[src/rtl/fetch_pkg.sv]
// Shared types and constants for the instruction-fetch stage.
package fetch_pkg;

  localparam int unsigned XLEN        = 32;
  localparam int unsigned INSTR_BYTES = 4;
  localparam logic [XLEN-1:0] NOP_DEFAULT = 32'h0000_0013;

  typedef enum logic [1:0] {
    S_BOOT,
    S_RUN,
    S_HALT
  } state_e;

endpackage

[src/rtl/if_fetch_unit_if.sv]
// Fetch-stage bus: imem request/response channel plus the IF/ID output pair.
// master = fetch unit side, slave = memory / IF-ID side.
interface if_fetch_unit_if;
  import fetch_pkg::*;

  logic            imem_req_valid;
  logic            imem_req_ready;
  logic [XLEN-1:0] imem_req_addr;
  logic            imem_rsp_valid;
  logic [XLEN-1:0] imem_rsp_data;
  logic            out_valid;
  logic            out_ready;
  logic [XLEN-1:0] instruction_out;
  logic [XLEN-1:0] PC_out;

  modport master (
    output imem_req_valid, imem_req_addr, out_valid, instruction_out, PC_out,
    input  imem_req_ready, imem_rsp_valid, imem_rsp_data, out_ready
  );

  modport slave (
    input  imem_req_valid, imem_req_addr, out_valid, instruction_out, PC_out,
    output imem_req_ready, imem_rsp_valid, imem_rsp_data, out_ready
  );
endinterface

[src/rtl/fetch_fifo.sv]
// Synchronous FIFO with flush, occupancy count and combinational head peek.
module fetch_fifo #(
  parameter  int unsigned WIDTH = 64,
  parameter  int unsigned DEPTH = 2,
  localparam int unsigned PTR_W = (DEPTH > 1) ? $clog2(DEPTH) : 1,
  localparam int unsigned CNT_W = $clog2(DEPTH + 1)
) (
  input  logic             clk,
  input  logic             rst,
  input  logic             push_i,
  input  logic [WIDTH-1:0] push_data_i,
  input  logic             pop_i,
  input  logic             flush_i,
  output logic [CNT_W-1:0] count_o,
  output logic             empty_o,
  output logic [WIDTH-1:0] head_o
);

  logic [WIDTH-1:0] mem_q [DEPTH];
  logic [PTR_W-1:0] rd_q, rd_d, wr_q, wr_d;
  logic [CNT_W-1:0] cnt_q, cnt_d;
  logic             full, do_push, do_pop;

  function automatic logic [PTR_W-1:0] ptr_inc(input logic [PTR_W-1:0] p);
    return (p == PTR_W'(DEPTH - 1)) ? '0 : p + PTR_W'(1);
  endfunction

  assign empty_o = (cnt_q == '0);
  assign full    = (cnt_q == CNT_W'(DEPTH));
  assign count_o = cnt_q;
  assign head_o  = mem_q[rd_q];

  // Pointer/count next state; flush wins over push and pop.
  always_comb begin
    do_pop  = pop_i && !empty_o;
    do_push = push_i && (!full || do_pop);
    rd_d    = rd_q;
    wr_d    = wr_q;
    cnt_d   = cnt_q;
    if (flush_i) begin
      rd_d  = '0;
      wr_d  = '0;
      cnt_d = '0;
    end else begin
      if (do_push) wr_d = ptr_inc(wr_q);
      if (do_pop)  rd_d = ptr_inc(rd_q);
      cnt_d = cnt_q + CNT_W'(do_push) - CNT_W'(do_pop);
    end
  end

  // Pointer and count registers.
  always_ff @(posedge clk) begin
    if (rst) begin
      rd_q  <= '0;
      wr_q  <= '0;
      cnt_q <= '0;
    end else begin
      rd_q  <= rd_d;
      wr_q  <= wr_d;
      cnt_q <= cnt_d;
    end
  end

  // Entry storage; contents are don't-care while the slot is empty.
  always_ff @(posedge clk) begin
    if (do_push && !flush_i) mem_q[wr_q] <= push_data_i;
  end

  // The fetch credit rule must keep pushes from ever hitting a full FIFO.
  assert property (@(posedge clk) disable iff (rst)
    !(push_i && full && !pop_i && !flush_i));

endmodule

[src/rtl/if_fetch_unit.sv]
// Instruction-fetch stage: owns the PC, issues in-order imem requests under a
// credit limit, buffers responses with their PC and hands them to IF/ID.
// Redirects flush the buffer and squash responses still in flight.
// Optional macro FETCH_PERF_CNT_EN adds stall/squash performance counters.
module if_fetch_unit
  import fetch_pkg::*;
#(
  parameter logic [XLEN-1:0] RESET_PC        = 32'h0000_0000,
  parameter int unsigned     MAX_OUTSTANDING = 2,
  parameter int unsigned     FIFO_DEPTH      = 2,
  parameter logic [XLEN-1:0] NOP_INSTR       = NOP_DEFAULT
) (
  input  logic                  clk,
  input  logic                  rst,
  if_fetch_unit_if.master       bus,
  input  logic                  redirect_valid,
  input  logic [XLEN-1:0]       redirect_pc,
  input  logic                  halt
`ifdef FETCH_PERF_CNT_EN
  ,
  output logic [31:0]           perf_stall_cycles,
  output logic [31:0]           perf_squashed
`endif
);

  localparam int unsigned OUT_W  = $clog2(MAX_OUTSTANDING + 1);
  localparam int unsigned FCNT_W = $clog2(FIFO_DEPTH + 1);
  localparam int unsigned ENT_W  = 2 * XLEN;

  state_e              state_q, state_d;
  logic [XLEN-1:0]     fetch_pc_q, fetch_pc_d, resp_pc_q, resp_pc_d;
  logic [XLEN-1:0]     last_pc_q, last_pc_d, redirect_tgt;
  logic [OUT_W-1:0]    outst_q, outst_d, drop_q, drop_d;
  logic                req_valid, req_fire, rsp_keep, rsp_drop, pop_fire;
  logic [FCNT_W-1:0]   fifo_count;
  logic                fifo_empty;
  logic [ENT_W-1:0]    fifo_head;

  assign redirect_tgt = redirect_pc & ~XLEN'(INSTR_BYTES - 1);

  // Next state and request-valid; credits count both in-flight and buffered words.
  always_comb begin
    state_d   = state_q;
    req_valid = 1'b0;
    unique case (state_q)
      S_BOOT: state_d = S_RUN;
      S_RUN: begin
        if (!redirect_valid && halt) state_d = S_HALT;
        req_valid = !halt && !redirect_valid
                 && (outst_q < OUT_W'(MAX_OUTSTANDING))
                 && ((32'(outst_q) + 32'(fifo_count)) < 32'(FIFO_DEPTH));
      end
      S_HALT: if (redirect_valid) state_d = S_RUN;
      default: state_d = S_BOOT;
    endcase
  end

  // PC, credit and squash bookkeeping; a redirect overrides pop, push and halt.
  always_comb begin
    req_fire   = req_valid && bus.imem_req_ready;
    rsp_drop   = bus.imem_rsp_valid && ((drop_q != '0) || redirect_valid);
    rsp_keep   = bus.imem_rsp_valid && !rsp_drop;
    pop_fire   = !fifo_empty && bus.out_ready && !redirect_valid;
    outst_d    = outst_q + OUT_W'(req_fire) - OUT_W'(bus.imem_rsp_valid);
    fetch_pc_d = fetch_pc_q;
    resp_pc_d  = resp_pc_q;
    last_pc_d  = last_pc_q;
    drop_d     = drop_q;
    if (redirect_valid) begin
      fetch_pc_d = redirect_tgt;
      resp_pc_d  = redirect_tgt;
      drop_d     = outst_d;
    end else begin
      if (req_fire) fetch_pc_d = fetch_pc_q + XLEN'(INSTR_BYTES);
      if (rsp_keep) resp_pc_d  = resp_pc_q + XLEN'(INSTR_BYTES);
      if (rsp_drop) drop_d     = drop_q - OUT_W'(1);
      if (pop_fire) last_pc_d  = fifo_head[XLEN-1:0];
    end
  end

  // Control and PC registers.
  always_ff @(posedge clk) begin
    if (rst) begin
      state_q    <= S_BOOT;
      fetch_pc_q <= RESET_PC;
      resp_pc_q  <= RESET_PC;
      last_pc_q  <= RESET_PC;
      outst_q    <= '0;
      drop_q     <= '0;
    end else begin
      state_q    <= state_d;
      fetch_pc_q <= fetch_pc_d;
      resp_pc_q  <= resp_pc_d;
      last_pc_q  <= last_pc_d;
      outst_q    <= outst_d;
      drop_q     <= drop_d;
    end
  end

  fetch_fifo #(
    .WIDTH (ENT_W),
    .DEPTH (FIFO_DEPTH)
  ) u_fifo (
    .clk         (clk),
    .rst         (rst),
    .push_i      (rsp_keep),
    .push_data_i ({bus.imem_rsp_data, resp_pc_q}),
    .pop_i       (pop_fire),
    .flush_i     (redirect_valid),
    .count_o     (fifo_count),
    .empty_o     (fifo_empty),
    .head_o      (fifo_head)
  );

  assign bus.imem_req_valid  = req_valid;
  assign bus.imem_req_addr   = fetch_pc_q;
  assign bus.out_valid       = !fifo_empty;
  assign bus.instruction_out = fifo_empty ? NOP_INSTR : fifo_head[ENT_W-1:XLEN];
  assign bus.PC_out          = fifo_empty ? last_pc_q : fifo_head[XLEN-1:0];

`ifdef FETCH_PERF_CNT_EN
  logic [31:0] stall_q, squash_q;
  logic [32:0] squash_sum;

  // Squashes this cycle: one discarded response plus every flushed entry.
  always_comb begin
    squash_sum = {1'b0, squash_q} + 33'(rsp_drop)
               + (redirect_valid ? 33'(fifo_count) : 33'd0);
  end

  // Saturating performance counters.
  always_ff @(posedge clk) begin
    if (rst) begin
      stall_q  <= '0;
      squash_q <= '0;
    end else begin
      if (!fifo_empty && !bus.out_ready && (stall_q != '1)) stall_q <= stall_q + 32'd1;
      squash_q <= squash_sum[32] ? '1 : squash_sum[31:0];
    end
  end

  assign perf_stall_cycles = stall_q;
  assign perf_squashed     = squash_q;
`endif

endmodule

[src/flat_wrapper.sv]
// flat-port wrapper written by rule: the top's interface ports become plain ports
module if_fetch_unit_flat import fetch_pkg::*;
#(
  parameter logic [XLEN-1:0] RESET_PC        = 32'h0000_0000,
  parameter int unsigned     MAX_OUTSTANDING = 2,
  parameter int unsigned     FIFO_DEPTH      = 2,
  parameter logic [XLEN-1:0] NOP_INSTR       = NOP_DEFAULT
)
  (clk, rst, redirect_valid, redirect_pc, halt, bus_imem_req_valid, bus_imem_req_addr, bus_out_valid, bus_instruction_out, bus_PC_out, bus_imem_req_ready, bus_imem_rsp_valid, bus_imem_rsp_data, bus_out_ready);
  if_fetch_unit_if bus_i ();
  input  logic clk;
  input  logic rst;
  input  logic redirect_valid;
  input  logic [XLEN-1:0] redirect_pc;
  input  logic halt;
  output wire logic [$bits(bus_i.imem_req_valid)-1:0] bus_imem_req_valid;
  output wire logic [$bits(bus_i.imem_req_addr)-1:0] bus_imem_req_addr;
  output wire logic [$bits(bus_i.out_valid)-1:0] bus_out_valid;
  output wire logic [$bits(bus_i.instruction_out)-1:0] bus_instruction_out;
  output wire logic [$bits(bus_i.PC_out)-1:0] bus_PC_out;
  input wire logic [$bits(bus_i.imem_req_ready)-1:0] bus_imem_req_ready;
  input wire logic [$bits(bus_i.imem_rsp_valid)-1:0] bus_imem_rsp_valid;
  input wire logic [$bits(bus_i.imem_rsp_data)-1:0] bus_imem_rsp_data;
  input wire logic [$bits(bus_i.out_ready)-1:0] bus_out_ready;
  assign bus_imem_req_valid = bus_i.imem_req_valid;
  assign bus_imem_req_addr = bus_i.imem_req_addr;
  assign bus_out_valid = bus_i.out_valid;
  assign bus_instruction_out = bus_i.instruction_out;
  assign bus_PC_out = bus_i.PC_out;
  assign bus_i.imem_req_ready = bus_imem_req_ready;
  assign bus_i.imem_rsp_valid = bus_imem_rsp_valid;
  assign bus_i.imem_rsp_data = bus_imem_rsp_data;
  assign bus_i.out_ready = bus_out_ready;
  if_fetch_unit #(.RESET_PC(RESET_PC), .MAX_OUTSTANDING(MAX_OUTSTANDING), .FIFO_DEPTH(FIFO_DEPTH), .NOP_INSTR(NOP_INSTR)) u_core (.clk(clk), .rst(rst), .bus(bus_i), .redirect_valid(redirect_valid), .redirect_pc(redirect_pc), .halt(halt));
endmodule
[config.mk]
export PLATFORM = ihp-sg13g2
export DESIGN_NAME = if_fetch_unit_flat
export DESIGN_NICKNAME = d
export VERILOG_FILES = /design/src/rtl/fetch_pkg.sv /design/src/rtl/if_fetch_unit_if.sv /design/src/rtl/fetch_fifo.sv /design/src/rtl/if_fetch_unit.sv /design/src/flat_wrapper.sv
export SDC_FILE = /design/constraint.sdc
export NUM_CORES = 1
export LEC_CHECK = 0
export ABC_AREA = 0
export BUFFER_PORTS_ARGS = -buffer_cell sg13g2_buf_2
export CAP_MARGIN = 20
export CORE_ASPECT_RATIO = 0.5
export CORE_MARGIN = 25
export CORE_UTILIZATION = 45
export CTS_CLUSTER_SIZE = 7
export DETAILED_ROUTE_END_ITERATION = 6
export GPL_TIMING_DRIVEN = 0
export PLACE_DENSITY = 0.69
export RECOVER_POWER = 50
export SLEW_MARGIN = 20
export SYNTH_ARGS = -nofsm -noshare
export SYNTH_HDL_FRONTEND = slang
export SYNTH_SLANG_ARGS = --single-unit
export TNS_END_PERCENT = 30
[constraint.sdc]
create_clock -name clk -period 1.5 [get_ports clk]
set_input_delay 0.3 -clock clk [delete_from_list [all_inputs] [get_ports clk]]
set_output_delay 0.3 -clock clk [all_outputs]
set_load 0.005 [all_outputs]
# Word-level counts from Yosys, hierarchy flattened
# Memory sizes are Yosys's and may differ from the RTL's. A register that Yosys moved wholly into a read port is not among the register bits.
# Cells that the tools add are included.
# totals
reg_bits	106
latchBits	0
ramBits	128
romBits	0
input_bits	71
out_inout_bits	98
word_cells	76
n_memories	1
# mem_list
name	words	width	rd	rd_clocked_by_memory_dff	wr	line_no	source
u_core.u_fifo.mem_q	2	64	1	1	1	fetch_fifo.sv:19	logic [WIDTH-1:0] mem_q [DEPTH];
# classes
add_sub_neg	10
multipliers	0
div_mod_pow	0
n_lt_le_gt_ge	2
n_eq_ne	5
shift	0
n_mux	18
n_bitwise	1
n_reduce_logical	28
# ops
op	n
$mux 32	6
$add 32x3->32 const B	2
$lt 32x2->1 const B	1
$logic_and 1x1->1	12
$mux 2	4
$reduce_bool 2->1	4
$mux 1	7
$pmux 2 s3	1
$logic_not 1->1	5
$add 2x1->2	2
$eq 2x2->1 const B	2
$logic_not 2->1	2
$reduce_and 2->1	2
$sub 2x1->2	2
$add 2x2->3	1
$add 1x1->1 const B	2
$eq 2x1->1 const B	1
$logic_or 1x1->1	2
$lt 2x2->1 const B	1
$ne 2x1->1 const B	1
$ne 2x2->1 const B	1
$reduce_or 2->1	1
$sub 2x1->2 const B	1
$not 1->1	1

# Longest topological paths before layout
# Gate-level depths: netlist of run 1.
# logic_depth
depth_word	10
mapped_depth	8
mapped_depth_nobuf	5

# By module
# A second synthesis of run 1 with hierarchy kept.
# hier_totals
cells_unflattened	1006
hier_area_um2	20959.9
# by_module_without_submodules
mod	instances	cells_each	area_per_inst_um2	seq_area_each_um2
fetch_fifo	1	374	10828.3	6515.5
if_fetch_unit	1	632	10131.6	4800.9

# Least setup slack after synthesis of run 1
# No wires, ideal clock.
# synth_path
path_type	input -> register
startpoint	input port bus_imem_rsp_valid
endpoint	memory u_core.u_fifo.mem_q[0][22]
t_arrival_ns	1.203
setup_slack_ns	0.175
path_stages	7
n_path_buf	3
cell_sequence	buf_2 nor2b_2 nand2b_1 nor4_1 buf_2 buf_2 mux2_1
# synth_between
elab_chain_cells	7
# synth_rtl
element	line_no	source
from (decl)	flat_wrapper.sv:22	input wire logic [$bits(bus_i.imem_rsp_valid)-1:0] bus_imem_rsp_valid;
$logic_and 1x1->1	if_fetch_unit.sv:61	rsp_drop = bus.imem_rsp_valid && ((drop_q != '0) || redirect_valid);
$logic_not 1->1	if_fetch_unit.sv:62	rsp_keep = bus.imem_rsp_valid && !rsp_drop;
$logic_and 1x1->1 *	if_fetch_unit.sv:62	
$logic_and 1x1->1 *	fetch_fifo.sv:36	do_push = push_i && (!full || do_pop);
$logic_and 1x1->1 *	fetch_fifo.sv:66	if (do_push && !flush_i) mem_q[wr_q] <= push_data_i;
$mux 1 *	fetch_fifo.sv:66	
$mux 1 (not written as such) *	fetch_fifo.sv:66	
to (decl)	fetch_fifo.sv:19	
# Mark *: on every way between the ends. The rest lies on a longest branch, timed or not.

# Worst setup path in the final report of run 1
# layout_path
startpoint	register u_core.resp_pc_q[10]
endpoint	register u_core.resp_pc_q[31]
# layout_between
elab_chain_cells	3
# layout_rtl
element	line_no	source
from (decl)	if_fetch_unit.sv:31	logic [XLEN-1:0] fetch_pc_q, fetch_pc_d, resp_pc_q, resp_pc_d;
from (signal assigned)	if_fetch_unit.sv:93	resp_pc_q <= resp_pc_d;
$add 32x3->32	if_fetch_unit.sv:75	if (rsp_keep) resp_pc_d = resp_pc_q + XLEN'(INSTR_BYTES);
$mux 32	if_fetch_unit.sv:75	
$mux 32	if_fetch_unit.sv:69	if (redirect_valid) begin
# No other way between the ends. The select of a mux whose other input is x is not followed.
# A chain may end at the register's enable or synchronous reset.

==> results.md, run 1 <==
* Layout Skew at 0.00674 ns
* CP dominant cell by count: buf_8
* Critical Path AT at 1.62 ns
* CTS tree: built
* Peak VDD IR at 7.04 mV
* HPWL after detailed placement at 38.0 mm
* Top FF cell, synth: dfrbpq_1
* CP required at 1.65 ns
* Die Height at 202 um
* Starting Density at 46.5%
* Ant. Diodes at 0
* Final worst path period need at 1.47 ns
* Via count at 9,368
* Average cell area after synthesis at 19.1 sq um
* Clk slew on worst S/H paths at 0.03 ns
* Fin cells at 1,631
* Die ar. at 71,500 sq um
* Final hold violations at 0
* Max-Cap Viols at 0
* Syn Inst Count at 1,091
* Pwr/cell area at 669 nW/um^2
* Clock root buffer: buf_16
* Gr ovfl total at 0
* Hold Path Class: in -> reg
* Inst Count DP at 1,543
* Syn-to-layout area delta at 33.7%
* Max-fanout violation count at 0
* Worst path max stage delay at 0.28 ns
* Post-DRT Antenna Nets at 0
* DR iter-0 viols at 604
* Post-Syn Area at 20,800 sq um
* Synth Register Bits at 225
* CTS max path bufs at 3
* CTS H-tree lvls at 3
* Fmax at 680 MHz
* Clock latency on the worst-skew pair at 0.26 ns
* Relative slew slack at 87.1%
* CP Class: reg -> reg
* Drt via density at 5.74
* Unrepaired setup endpoints after global routing: true
* Layout cell share with drive strength beyond 1 at 18.0%
* Critical Path End Type: flip-flop
* Vias in the first global route at 9,519
* Post-layout util at 62.2%
* Number of clock sinks at 225
* Final period util at 98.0%
* Hold depth at 3
* Residual DRC at 0
* Distinct cells, synth at 32
* Initial antenna violation count at 0
* Pin count of the biggest net entering global routing at 9
* Crit path max fanout at 7
* Post-synthesis sequential area ratio at 53.0%
* First-pass GRT wire length at 72.1 mm
* Port-buffer cells at 160
* Tot GR Track Use at 8.61%
* Cell Chain, Critical Path: buf_8 > nand4_1 > or4_1 > buf_8 > buf_16 > nor4_2 > mux2_1 > nor2b_1
* Wire per inst at 30.0 um
* Hold WS at 0.233 ns
* Standard-cell row count at 39
* Metal4 wire length at 1.80 mm
* Slew @ Worst Pin at 0.322 ns
* CTS Buf Count at 42
* Critical Path Slowest Stage Cell: or4_1
* Final wirelength at 49.0 mm
* Die Wd at 354 um
* # hold bufs at CTS at 0
* Fin nets at 1,695
* Synth Warn # at 1
* Status: finished clean
* Tap cells at 0
* Critical path launch point type: flip-flop
* Metal3 wire len at 20.1 mm
* Final setup fails at 0
* Leak Pwr at 1260 nW
* Ports at 169
* WL Metal2 at 27.0 mm
* DRT Pass-1 Iters at 5
* R2R depth at 8
* Core Region at 44,700 sq um
* GP Congestion at 0.501
* Slew Limit Fails at 0
==> sequential cells by signal, indices dropped and copies added, names as in the netlist, named ones only <==
name                      flops
u_core.drop_q                 2
u_core.last_pc_q             30
u_core.u_fifo.mem_q         124
u_core.u_fifo.wr_q            1
u_core.state_q                2
u_core.u_fifo.rd_q            1
u_core.bus.imem_req_addr     30
u_core.outst_q                2
u_core.resp_pc_q             30
u_core.u_fifo.count_o         2
==> cells in the final DEF, fill, tap and decap left out, types with 4 or more instances in the layout <==
cell type,instances
nor4_2,10
nor2b_1,11
a22oi_1,4
dfrbpq_1,218
buf_4,11
and4_1,10
nor4_1,8
a21oi_2,6
nand2b_1,39
and2_1,9
buf_2,162
dfrbpq_2,7
a21oi_1,79
tielo,4
a21o_1,8
tiehi,225
xor2_1,16
and3_1,9
inv_1,22
nand2_1,64
or2_1,4
buf_16,58
nand3_1,26
nor3_1,46
mux2_1,200
buf_8,31
o21ai_1,36
xnor2_1,23
nand4_1,32
nor2_1,93
buf_1,147
==> cell type report <==
type	instances	area, sq um
Buffer	90	965
Clock buffer	50	2270
Clock inverter	1	5.44
Fill cell	2235	16900
Inverter	22	125
Multi-Input combinational cell	745	8910
Sequential cell	225	11000
Tie cell	229	1660
Timing Repair Buffer	269	2830
==> path summary, 6_finish.rpt <==
| path | from | end | slack, ns |
|---|---|---|---|
| max | u_core.resp_pc_q[10] | u_core.resp_pc_q[31] | 0.03 |
| min | redirect_pc[27] | u_core.bus.imem_req_addr[27] | 0.23 |
| max reg2reg | u_core.resp_pc_q[10] | u_core.resp_pc_q[31] | 0.03 |
| min reg2reg | u_core.last_pc_q[18] | u_core.last_pc_q[18] | 0.31 |
==> power breakdown <==
group | internal (W) | switching, W
Combinational | 0.000997 | 0.000785
Clock | 0.00484 | 0.00209
Sequential | 0.00949 | 0.000383
==> timing repair <==
action / 4_1_cts / 5_1_grt
setup buffers: 20 / 24
pin swaps: 9 / 21
setup endpoints to repair: 203 / 198
resized for setup: 121 / 56
==> routing by layer <==
metal | up-vias | GRT usage (%) | share of wire [%]
Metal1 | 4815 | - | -
Metal2 | 4278 | 22.3 | 55
Metal3 | 271 | 13.0 | 41
Metal4 | 4 | 0.0994 | 3.7
Metal5 | - | 0 | 0.033
==> cell usage after synthesis, types with 3 or more instances <==
cell type | number | area [sq um]
nor4_1 | 15 | 163
buf_8 | 3 | 70.8
dfrbpq_1 | 225 | 11000
buf_1 | 68 | 494
and4_1 | 10 | 145
mux2_1 | 201 | 3650
nor2b_1 | 12 | 109
o21ai_1 | 36 | 327
buf_2 | 16 | 145
nand2b_1 | 41 | 372
nand4_1 | 32 | 348
and2_1 | 10 | 90.7
nor4_2 | 3 | 65.3
xor2_1 | 16 | 232
a22oi_1 | 4 | 43.4
nor2_1 | 94 | 682
xnor2_1 | 23 | 334
and3_1 | 9 | 114
nand3_1 | 26 | 236
a21oi_1 | 85 | 771
or2_1 | 4 | 36.3
nand2_1 | 64 | 464
buf_4 | 10 | 145
inv_1 | 22 | 120
nor3_1 | 46 | 417
a21o_1 | 8 | 102
==> metrics by stage <==
stage          power [W]  instance area (sq um)  TNS [ns]  setup WS (ns)
2_1_floorplan     0.0109                  22400         0          0.175
3_3_place_gp      0.0114                  23900     -9.96         -0.137
3_5_place_dp      0.0116                  24400    -53.97         -0.401
4_1_cts           0.0186                  27500    -0.227        -0.0365
5_1_grt           0.0191                  27800     -3.01        -0.0511
6_report          0.0186                  27800         0         0.0297
==> critical path: cells and delay by family, from the launching register on <==
kind	cells	cell delay [ns]
and+or+nand+nor	4	0.70
buffers and inverters	3	0.25
muxes	1	0.21
DFF	1	0.19
==> logic make-up after synthesis <==
logic type | synth area share [%]
DFF | 53.0
other | 0.0698
and+or+nand+nor | 16.0
muxes | 17.5
AOI/OAI and AO/OA | 5.98
buffers and inverters | 4.69
xor gates and xnor gates | 2.72
Note: power is estimated with default switching activity, not from simulation.
==> run 2, diff against run 1 <==
--- a/config.mk
+++ b/config.mk
@@ -17,4 +17,5 @@
 export PLACE_DENSITY = 0.69
 export RECOVER_POWER = 50
+export SKIP_CTS_REPAIR_TIMING = 1
 export SLEW_MARGIN = 20
 export SYNTH_ARGS = -nofsm -noshare
==> constraint.sdc (replaced) <==
create_clock -name clk -period 1.5 [get_ports clk]
set_input_delay 0.075 -clock clk [delete_from_list [all_inputs] [get_ports clk]]
set_output_delay 0.075 -clock clk [all_outputs]
set_load 0.005 [all_outputs]
==> run 2 against run 1 <==
Against the previous run: die area unchanged; cell area is 1.1% lower; register-to-register slack improved by 0.03 ns; sequential cell count is the same; cell count rose by 0.37%; sequential share of layout area is 0.43 points higher; clock skew is essentially flat; clock power about the same; first-iteration DRC count down 6.8%; worst hold slack got worse by 0.21 ns; setup slack better by 0.027 ns; largest cell class unchanged.
==> results.md, run 2 (same netlist as run 1, synthesis figures left out) <==
* Die Wd at 354 um
* Clock root buffer: buf_16
* Max reg flops at 124
* Vias in the first global route at 9,436
* Port-buffer cells at 160
* Peak VDD IR at 7.58 mV
* Ant. Diodes at 0
* Cell Area, Placed at 24,400 sq um
* DR iter-0 viols at 563
* Post-route cell area at 27,500 sq um
* Core Region at 44,700 sq um
* Top Family by Delay on Critical Path: buffers and inverters
* Fin cells at 1,637
* Inst Count DP at 1,543
* Max-Cap Viols at 0
* Tot GR Track Use at 8.50%
* DRT Pass-1 Iters at 4
* Critical Path End Type: flip-flop
* Final worst slack at 0.0562 ns
* Crit path max fanout at 8
* CP Class: reg -> reg
* CTS tree: built
* Slew Limit Fails at 0
* Most frequent cells in the layout: tiehi, dfrbpq_1, mux2_1, buf_2, buf_1
* Setup Total Neg Slack at 0 ns
* Clock latency on the worst-skew pair at 0.26 ns
* Dpl ws at -0.227 ns
* Final setup fails at 0
* WP buf/inv at 4
* Drt via density at 5.69
* Cell Chain, Critical Path: buf_2 > nand2b_1 > nor2_1 > nor4_1 > buf_4 > buf_4 > buf_2 > mux2_1
* Final wirelength at 48.8 mm
* Relative slew slack at 87.5%
* Slew @ Worst Pin at 0.314 ns
* Layout cell share with drive strength beyond 1 at 16.8%
* Critical path launch point type: flip-flop
* Final period util at 96.3%
* GP Congestion at 0.501
* Layout Skew at 0.00637 ns
* Fin nets at 1,701
* Number of clock sinks at 225
* Clk slew on worst S/H paths at 0.02 ns
* First-pass GRT wire length at 71.2 mm
* Tap cells at 0
* Worst path max stage delay at 0.20 ns
* Fmax at 693 MHz
* Commonest non-fill, non-tap cell in the layout: tiehi
* Final hold violations at 0
* Pin count of the biggest net entering global routing at 9
* Die ar. at 71,500 sq um
* Ports at 169
* Wire per inst at 29.8 um
* Post-DRT Antenna Nets at 0
* Standard-cell row count at 39
* Hold Path Class: in -> reg
* CTS max path bufs at 3
* Critical Path AT at 1.59 ns
* Gr ovfl total at 0
* Leak Pwr at 1270 nW
* Max-fanout violation count at 0
* Critical Path Slowest Stage Cell: buf_4
* Top reg by flops: u_core.u_fifo.mem_q
* Pwr/cell area at 675 nW/um^2
* CP required at 1.64 ns
* Die Height at 202 um
* Status: finished clean
* Starting Density at 46.5%
* HPWL after detailed placement at 38.0 mm
* Syn-to-layout area delta at 32.2%
* Final worst path period need at 1.44 ns
* Initial antenna violation count at 0
* Residual DRC at 0
* CTS H-tree lvls at 3
* Via count at 9,308
* CTS Buf Count at 42
## run 2: changes by cell type in the layout (fill, tap and decap cells not counted), sizes merged
cell | previous run | this run
dlygate4sd3 | 0 | 33
buf | 409 | 382
## run 2: layout make-up
class | count | area, sq um
multi-input combinational | 745 | 8870
sequential | 225 | 11000
clock inverter | 1 | 5.44
timing repair buffer | 272 | 2670
buffer | 93 | 858
inverter | 22 | 125
clock buffer | 50 | 2270
tie | 229 | 1660
fill | 2242 | 17200
## run 2: metrics by stage
step / power, W / util, % / hold WS (ns)
global route: 0.0191 / 61.5 / 0.00167
global placement: 0.0114 / 53.4 / 0.273
finish: 0.0186 / 61.5 / 0.0246
CTS: 0.0185 / 59.6 / -0.0449
floorplan: 0.0109 / - / 0.185
detailed placement: 0.0116 / 54.5 / 0.272
## run 2: power breakdown
group	internal, W	total [W]	switching (W)
Clock	0.00484	0.00693	0.00209
Sequential	0.00949	0.00988	0.000387
Combinational	0.000975	0.00174	0.000768
## run 2: worst paths after layout
| check | slack, ns | start | end | cells past startpoint |
|---|---|---|---|---|
| worst min-delay path | 0.02 | redirect_pc[18] | u_core.bus.imem_req_addr[18] | 3 |
| worst min register to register | 0.31 | u_core.last_pc_q[18] | u_core.last_pc_q[18] | 2 |
| worst max-delay path | 0.06 | u_core.u_fifo.count_o[0] | u_core.u_fifo.mem_q[0][42] | 8 |
| worst max register to register | 0.06 | u_core.u_fifo.count_o[0] | u_core.u_fifo.mem_q[0][42] | 8 |
## run 2: worst reg2reg max path: cells and delay by family, from the launching register on
| family | cells | stage delay, ns |
|---|---|---|
| flip-flops | 1 | 0.17 |
| buffers and inverters | 4 | 0.61 |
| AND/OR/NAND/NOR | 3 | 0.34 |
| multiplexers | 1 | 0.20 |
## run 2: layer usage
layer / track usage (%) / wire length (um)
Metal5: 0 / 0
Metal4: 0.0526 / 1560
Metal3: 12.8 / 20100
Metal2: 22.1 / 27200
==> run 3, diff against run 2 <==
- GPL_TIMING_DRIVEN: 0 -> unset
==> run 3 against run 2 <==
Against the previous run: combinational power decreased by 5%; via count decreased by 4.8%; register-to-register slack improved by 0.04 ns; routed wire length decreased by 11%; non-clock buffer count decreased by 46; setup slack improved by 0.043 ns; worst hold slack improved by 0.0020 ns; cell count decreased by 2.8%; largest cell class unchanged.
==> results.md, run 3 (same netlist as run 1, synthesis figures left out) <==
* Peak VDD IR at 10.3 mV
* Wire per inst at 27.4 um
* Switch share at 17.0%
* Relative slew slack at 87.8%
* Ant. Diodes at 0
* Fmax at 714 MHz
* Hold EP: u_core.u_fifo.mem_q[1][54]
* Worst reg2reg setup slack at 0.1 ns
* CTS Buf Count at 42
* Critical Path AT at 1.53 ns
* Layout cell share with drive strength beyond 1 at 13.6%
* Initial antenna violation count at 0
* Slew Limit Fails at 0
* Pwr/cell area at 684 nW/um^2
* Metal4 wire length at 1.05 mm
* Core Region at 44,700 sq um
* Critical path launch point type: flip-flop
* Syn-to-layout area delta at 29.4%
* Standard-cell row count at 39
* Max reg flops at 124
* Max-Cap Viols at 0
* Reg-to-reg startpoint: u_core.resp_pc_q[14]
* Final wirelength at 43.6 mm
* GP Congestion at 0.504
* Gr ovfl total at 0
* P_int at 0.0153 W
* Post-route cell area at 26,900 sq um
* Cell Area, Placed at 24,100 sq um
* DRT Pass-1 Iters at 5
* Comb pwr share at 9.0%
* CTS H-tree lvls at 3
* CP Class: reg -> reg
* Die ar. at 71,500 sq um
* Final hold violations at 0
* Final period util at 93.4%
* Flop pwr share at 53.7%
* Layout Skew at 0.00480 ns
* Via count at 8,863
* Final worst slack at 0.0989 ns
* Pwr Total at 0.0184 W
* First-pass GRT wire length at 66.1 mm
* Tot GR Track Use at 7.67%
* Tap cells at 0
* R2R depth at 6
* Hold Path Class: in -> reg
* Number of clock sinks at 225
* Final setup fails at 0
* Residual DRC at 0
* Max-fanout violation count at 0
* Ports at 169
* Vias in the first global route at 9,223
* Dpl ws at 0.0746 ns
* Worst path max stage delay at 0.30 ns
* Most frequent cells in the layout: tiehi, dfrbpq_1, mux2_1, buf_2, buf_1
* Min-Delay Startpoint: bus_imem_rsp_data[22]
* Status: finished clean
* Final worst path period need at 1.40 ns
* Clock root buffer: buf_16
* Drt via density at 5.57
* Metal3 wire len at 18.0 mm
* CTS tree: built
* Clock network fraction of total power at 37.3%
* Starting Density at 46.5%
* Fin nets at 1,655
* Port-buffer cells at 162
* Crit path max fanout at 8
* Pin count of the biggest net entering global routing at 9
* Critical Path Slowest Stage Cell: or4_1
* CTS max path bufs at 3
* CP required at 1.63 ns
* Unrepaired setup endpoints after global routing: true
* Die Wd at 354 um
* Terminus of the critical flop-to-flop path: u_core.resp_pc_q[23]
* Inst Count DP at 1,504
* Top reg by flops: u_core.u_fifo.mem_q
* DR iter-0 viols at 492
* Die Height at 202 um
* Top Family by Delay on Critical Path: simple AND/OR/NAND/NOR gates
* Leak Pwr at 1300 nW
* Critical Path End Type: flip-flop
* Switch Pwr at 0.00314 W
* Post-layout util at 60.2%
* Commonest non-fill, non-tap cell in the layout: tiehi
* Hold depth at 2
* HPWL after detailed placement at 33.6 mm
* Cell Chain, Critical Path: nand4_1 > or4_1 > buf_1 > nor4_1 > xnor2_1 > a21oi_1
* WP buf/inv at 1
* Fin cells at 1,591
* Post-DRT Antenna Nets at 0
* WL Metal2 at 24.6 mm
* Clk slew on worst S/H paths at 0.02 ns
* Slew @ Worst Pin at 0.306 ns
* Clock latency on the worst-skew pair at 0.26 ns
-- run 3: cell types whose count changed in the layout (fill, tap and decap cells not counted), moves of 4 or more --
cell,previous run,this run
nor4_2,9,5
nor4_1,9,13
dfrbpq_2,7,3
dfrbpq_1,218,222
buf_2,169,143
buf_4,27,5
-- run 3: cell type report --
class / instances / area, sq um
Fill cell: 2266 / 17800
Sequential cell: 225 / 11000
Multi-Input combinational cell: 745 / 8810
Timing Repair Buffer: 319 / 3020
Clock buffer: 50 / 2270
Tie cell: 229 / 1660
Inverter: 22 / 120
Clock inverter: 1 / 5.44
-- run 3: stage by stage --
step / hold WS [ns] / setup TNS, ns
finish: 0.0266 / 0
global route: 0.000268 / -0.0249
CTS: -0.0264 / -6.44
detailed placement: 0.275 / 0
global placement: 0.271 / 0
floorplan: 0.185 / 0
-- run 3: worst reg2reg max path, stage by stage, from the launching register on --
cell,delay (ns)
dfrbpq_1,0.24
nand4_1,0.16
or4_1,0.30
buf_1,0.16
nor4_1,0.20
xnor2_1,0.14
a21oi_1,0.08
-- run 3: how the worst max path moves through the flow --
stage,from,end,slack (ns),cells past startpoint
2_1_floorplan,u_core.resp_pc_q[10],u_core.resp_pc_q[30],0.20,8
3_3_place_gp,u_core.bus.imem_req_addr[5],u_core.bus.imem_req_addr[22],0.1,6
3_5_place_dp,u_core.resp_pc_q[5],u_core.resp_pc_q[21],0.07,7
4_1_cts,u_core.u_fifo.count_o[1],bus_PC_out[7],-0.21,6
5_1_grt,u_core.resp_pc_q[14],u_core.resp_pc_q[26],-0.007,6
6_report,u_core.resp_pc_q[14],u_core.resp_pc_q[23],0.1,6
-- run 3: power groups by stage --
stage | clock network [W] | logic (W) | registers (W)
4_1_cts | 0.00694 | 0.00162 | 0.00989
3_5_place_dp | 0 | 0.00159 | 0.00994
2_1_floorplan | 0 | 0.00116 | 0.00979
5_1_grt | 0.00717 | 0.00183 | 0.00997
6_report | 0.00686 | 0.00165 | 0.00989
3_3_place_gp | 0 | 0.00155 | 0.00989
-- run 3: per-layer routing --
metal	GRT usage, %	share of wire, %	vias up
Metal3	11.7	41	155
Metal4	0.0994	2.4	0
Metal5	0	0	-
Metal2	19.7	56	3987
Metal1	-	-	4721
